==> config.mk <==
export PLATFORM = ihp-sg13g2
export DESIGN_NAME = and_nxw_pipe
export DESIGN_NICKNAME = d
export VERILOG_FILES = /design/src/rtl/and_nxw_pipe.sv
export SDC_FILE = /design/constraint.sdc
export NUM_CORES = 1
export LEC_CHECK = 0
export ABC_CLOCK_PERIOD_IN_PS = 800
export BUFFER_PORTS_ARGS = -buffer_cell sg13g2_buf_4
export CORE_AREA = 18 18 81 84
export CTS_BUF_LIST = sg13g2_buf_8 sg13g2_buf_16
export DETAILED_ROUTE_END_ITERATION = 6
export DIE_AREA = 0 0 99 102
export GPL_ROUTABILITY_DRIVEN = 1
export PLACE_DENSITY = 0.32
export SLEW_MARGIN = 20
export SYNTH_ARGS = -nofsm -noshare
export SYNTH_HDL_FRONTEND = slang
export SYNTH_SLANG_ARGS = --single-unit
==> constraint.sdc <==
create_clock -name CLK -period 0.8 [get_ports CLK]
set_input_delay 0.08 -clock CLK [delete_from_list [all_inputs] [get_ports CLK]]
set_output_delay 0.08 -clock CLK [all_outputs]
set_load 0.01 [all_outputs]
==> src/rtl/and_nxw_pipe.sv <==
// Registered N-lane, W-bit bitwise combiner (AND/OR/XOR/PASS) behind a valid/ready output stage.
// Define AND_NXW_PIPE_ACCUM_EN to fold consecutive beats into one result per LAST-terminated frame.
module and_nxw_pipe #(
    parameter int N  = 2,
    parameter int W  = 2,
    parameter int CW = 8
) (
    input  logic            CLK,
    input  logic            RESETN,
    input  logic [N*W-1:0]  I,
    input  logic [1:0]      OP,
    input  logic            LAST,
    input  logic            I_VALID,
    output logic            I_READY,
    output logic [W-1:0]    O,
    output logic [CW-1:0]   O_COUNT,
    output logic            O_VALID,
    input  logic            O_READY
);

    typedef enum logic [1:0] {OP_AND, OP_OR, OP_XOR, OP_PASS} op_t;

    // Handshake: a beat moves when I_VALID && I_READY; a result moves when O_VALID && O_READY.
    // I_READY depends only on the output stage, never on I_VALID.
    function automatic logic [W-1:0] combine(op_t op, logic [W-1:0] a, logic [W-1:0] b);
        logic [W-1:0] y;
        case (op)
            OP_AND:  y = a & b;
            OP_OR:   y = a | b;
            OP_XOR:  y = a ^ b;
            default: y = a;
        endcase
        return y;
    endfunction

    logic         accept;
    op_t          beat_op;
    logic [W-1:0] r;

    assign I_READY = !O_VALID || O_READY;
    assign accept  = I_VALID && I_READY;

    // PASS leaves lane 0 in r because combine() returns its left operand.
    always_comb begin
        r = I[W-1:0];
        for (int k = 1; k < N; k++) begin
            r = combine(beat_op, r, I[k*W +: W]);
        end
    end

`ifdef AND_NXW_PIPE_ACCUM_EN
    logic          in_frame;
    op_t           frame_op;
    logic [W-1:0]  acc;
    logic [W-1:0]  fold;
    logic [CW-1:0] cnt;
    logic [CW-1:0] cnt_next;

    // The operation is latched on the first beat of a frame and used for every later beat.
    assign beat_op = in_frame ? frame_op : op_t'(OP);

    // First beat: identity op r == r, so the identity constant never needs materialising.
    always_comb begin
        fold     = r;
        cnt_next = CW'(1);
        if (in_frame) begin
            fold     = (beat_op == OP_PASS) ? r : combine(beat_op, acc, r);
            cnt_next = (cnt == {CW{1'b1}}) ? cnt : cnt + CW'(1);
        end
    end

    always_ff @(posedge CLK) begin
        if (!RESETN) begin
            O        <= '0;
            O_COUNT  <= '0;
            O_VALID  <= 1'b0;
            in_frame <= 1'b0;
            frame_op <= OP_AND;
            acc      <= '0;
            cnt      <= '0;
        end else if (accept && LAST) begin
            O        <= fold;
            O_COUNT  <= cnt_next;
            O_VALID  <= 1'b1;
            in_frame <= 1'b0;
        end else begin
            if (O_READY) begin
                O_VALID <= 1'b0;
            end
            if (accept) begin
                acc      <= fold;
                cnt      <= cnt_next;
                in_frame <= 1'b1;
                if (!in_frame) begin
                    frame_op <= beat_op;
                end
            end
        end
    end
`else
    logic unused_last;

    assign unused_last = LAST;
    assign beat_op     = op_t'(OP);
    assign O_COUNT     = '0;

    always_ff @(posedge CLK) begin
        if (!RESETN) begin
            O       <= '0;
            O_VALID <= 1'b0;
        end else if (accept) begin
            O       <= r;
            O_VALID <= 1'b1;
        end else if (O_READY) begin
            O_VALID <= 1'b0;
        end
    end
`endif

endmodule
* After elaboration in Yosys (flattened, before gate mapping)
Cells that the tools add are included.
Storage, ports and cells: flip-flop bits (word level) 3, input bits 11, output and inout port bits 12, logic and storage cells 15
Operators by class: equality and inequality tests 2, muxes and demuxes 3, bitwise operators 3, reduce and logical (&&, ||, !) cells 5
Operators by type and width (count):
- one-hot mux 2 bit (3 select lines) | 1
- bitwise AND 2 bit | 1
- == test 2 x 1 -> 1 bit, second input constant | 1
- == test 2 bit, second input constant | 1
- zero test 2 bit | 1
- two-way mux 1 bit | 2
- OR 2 bit | 1
- nonzero test 2 bit | 1
- bitwise XOR 2 bit | 1
- logical AND 1 bit | 1
- zero test 1 bit | 1
- logical OR 1 bit | 1

* Longest topological paths before layout
depth after elaboration 4, depth in mapped cells 4, gate-level depth less buffers 4

* Worst setup path after synthesis
No wires, ideal clock.
path kind reg2reg, start point register O_VALID, end point register O[0], library setup time 0.118 ns, arrival time 0.494 ns, required time 0.682 ns, setup slack 0.188 ns, stages on the path, launching flop included 5, buffers on the path 0, period minus slack after synthesis 0.612 ns, path through dfrbpq_1 > nand2b_2 > nand4_1 > a21oi_1 > nand2b_1
Between the ends: longest elaborated chain between the ends 3
RTL lines:
- from (decl) | RTL line 17 | output logic O_VALID,
- from (signal assigned) | RTL line 110 | O_VALID <= 1'b0;
- from (signal assigned) | RTL line 113 | O_VALID <= 1'b1;
- from (signal assigned) | RTL line 115 | O_VALID <= 1'b0;
- zero test 1 bit | RTL line 40 | assign I_READY = !O_VALID || O_READY;
- logical OR 1 bit | RTL line 40
- named net I_READY | RTL line 14 | output logic I_READY,
- logical AND 1 bit | RTL line 41 | assign accept = I_VALID && I_READY;
- to (signal assigned) | RTL line 112 | O <= r;
- to (decl) | RTL line 15 | output logic [W-1:0] O,
The timed path passes the listed nets, and every way through them passes these cells. A chain may end at the register's enable or synchronous reset.

* Worst setup path after layout
start point register O_VALID, end point register O[0]
Between the ends: longest elaborated chain between the ends 3
RTL lines (RTL line):
- zero test 1 bit | 40
- logical OR 1 bit | 40
- logical AND 1 bit | 41
Every way passes these cells.

==> flow_metrics.tcl <==
set metrics [dict create \
    status "complete, no violations" \
    finalWorstSetupSlack_ns 0.1734 \
    hp-start "RESETN" \
    yosysWarnings 1 \
    grt_pass1_vias 245 \
    cts.sinks 3 \
    drcViolationCount 0 \
    final.setup.tns_ns 0 \
    final_hold_viol_count 0 \
    yosys-top-cells-count "8 x buf_1, 4 x o21ai_1, 3 x dfrbpq_1, 3 x or2_1" \
    synth_most_common_cell "buf_1" \
    instances_no_fill 53 \
    grt_antenna_before_repair 0 \
    synth_top_flop_cell "dfrbpq_1" \
    dp.final_hpwl_mm 1.034 \
    finish.net_count 65 \
    r2r-end "O[0]" \
    slew_headroom_pct 96.42 \
    synth_area_leaders "dfrbpq_1 34%, buf_1 13%, o21ai_1 8.4%, or2_1 6.3%, a22oi_1 5.0%" \
    worst_pin_slew_ns 0.08969 \
    drt-wirelength-per-cell_um 21.98 \
    total_power_mw 0.6545 \
    fmax_ghz 1.596 \
    drv_fanout 0 \
    yosys.area.top_type "dfrbpq_1" \
    critPathLaunchType "flop" \
    peakVddDrop_mv 0.7345 \
    syn_area_um2 433.6 \
    taps 0 \
    drive_above_1_share_pct 33.96 \
    period_minus_slack_ns 0.6266 \
    wirelength_mm 1.165 \
    clk_pin_slew_ns 0.02 \
    critPathKind "reg2reg" \
    r2r_start "O_VALID" \
    grt_max_degree 6 \
    io-pin-count 23 \
    fp.dieH_um 102 \
    overflow 0 \
    post_cts_resize_count 0 \
    grt.total_usage_pct 1.637 \
    critPathSlowestCell "dfrbpq_1" \
    via_per_inst 4.302 \
    placed_area_um2 629.6 \
    htreeDepth 1 \
    end_kind "flop" \
    drt-initial-drc-count 18 \
    gp_congestion 0.4579 \
    clock_path_buffers 2 \
    fin_area_um2 705.8 \
    vias 228 \
    rsz0062_at_grt "false" \
    yosys.area.top_type_share_pct 33.90 \
    ys_seq_area_share_pct 33.90 \
    power.density_nw_per_um2 927.4 \
    diodes 0 \
    area_delta_synth_final_pct 62.76 \
    slew_viol_final 0 \
    ff2ff_path_depth 4 \
    cap_violations 0 \
    hold_class "in2reg" \
    postCtsSetupRepairBufs 0 \
    cp_max_fo 4 \
    grt_pass1_wl_mm 1.605 \
    worstPathArrival_ns 0.62 \
    crit_chain "nand2b_2 -> nand4_1 -> a21oi_1 -> nand2b_1" \
    synthCells 35 \
    ys_ff_latch 3 \
    dp_slack_ns 0.1643 \
    cts-root-buf "buf_8" \
    fp-row-count 17 \
    core_um2 4010 \
    die-area_um2 10100 \
    synth_cell_type_count 17 \
    avgSynthCellArea_um2 12.39 \
    hold-path-endpoint "O_VALID" \
    skew_ns 0.0004777 \
    cp.required_ns 0.80 \
    cts_tree "built" \
    r2r_slack_ns 0.17 \
    p_leak_nw 207.4 \
    dp.cells 49 \
    port_buffers 13 \
    initial_core_util_pct 10.81 \
    holdPathStages 2 \
    clk-insertion-delay-late_ns 0.12 \
    holdWs_ns 0.1274 \
    die_width_um 99 \
    finalSetupViolCount 0 \
    post-route-period-util_pct 78.32 \
    first_pass_iters 4 \
    drtAntennaViolNets 0 \
    hold_buffers 0 \
    final_core_util_pct 17.60 \
    numCtsBuffers 3 \
    slowest_delay_ns 0.18 \
]
flip-flops by register name (all words and copies together), names as in the netlist:
signal   cells
O            2
O_VALID      1
cell type report:
cell class | count | area [um^2]
Clock buffer | 3 | 70.76
Clock inverter | 1 | 5.443
Fill cell | 307 | 3304
Multi-Input combinational cell | 22 | 214.1
Sequential cell | 3 | 147.0
Tie cell | 11 | 79.83
Timing Repair Buffer | 13 | 188.7
how the worst max path moves through the flow:
| stage | start | to | slack [ns] |
|---|---|---|---|
| after global routing | O_VALID | O[0] | 0.1 |
| final | O_VALID | O[0] | 0.17 |
| after CTS | O_VALID | O[0] | 0.16 |
| after global placement | O_READY | O[0] | 0.15 |
| after floorplan | O_VALID | O[0] | 0.19 |
| after detailed placement | O_READY | O[0] | 0.16 |
where the power goes:
group	total [mW]	internal, mW	switching, mW
clock network	0.349	0.278	0.0706
registers	0.219	0.215	0.00348
logic	0.0875	0.0479	0.0396
total	0.655	0.541	0.114
worst max-delay path: cells and delay by family, from the launching register on:
kind | cells | cell delay (ns)
and+or+nand+nor | 3 | 0.25
DFF | 1 | 0.18
AOI/OAI and AO/OA | 1 | 0.08
cells by family (layout without fill, tap and decap cells):
family | count (synthesis) | after routing | synth area share, %
AO/OA/AOI/OAI | 8 | 8 | 18.40
flip-flops | 3 | 3 | 33.90
buffers and inverters | 8 | 17 | 13.39
other | 2 | 11 | 3.348
AND/OR/NAND/NOR | 14 | 14 | 30.97
metal layers:
layer	routed length [um]	share of wire, %	track usage [%]
Metal2	660	57	4.372
Metal5	0	0	0
Metal4	0	0	0
Metal3	505	43	2.378
placed cells by master (no fill, tap or decap), types with 2 or more instances in the layout:
cell type / netlist / routed
nor2b_1: 2 / 2
or2_1: 3 / 3
dfrbpq_1: 3 / 3
buf_4: 0 / 13
nand3_1: 2 / 2
nand2b_1: 2 / 2
o21ai_1: 4 / 4
tiehi: 1 / 3
buf_8: 0 / 3
a22oi_1: 2 / 2
tielo: 1 / 8
(Power assumes the default switching activity.)
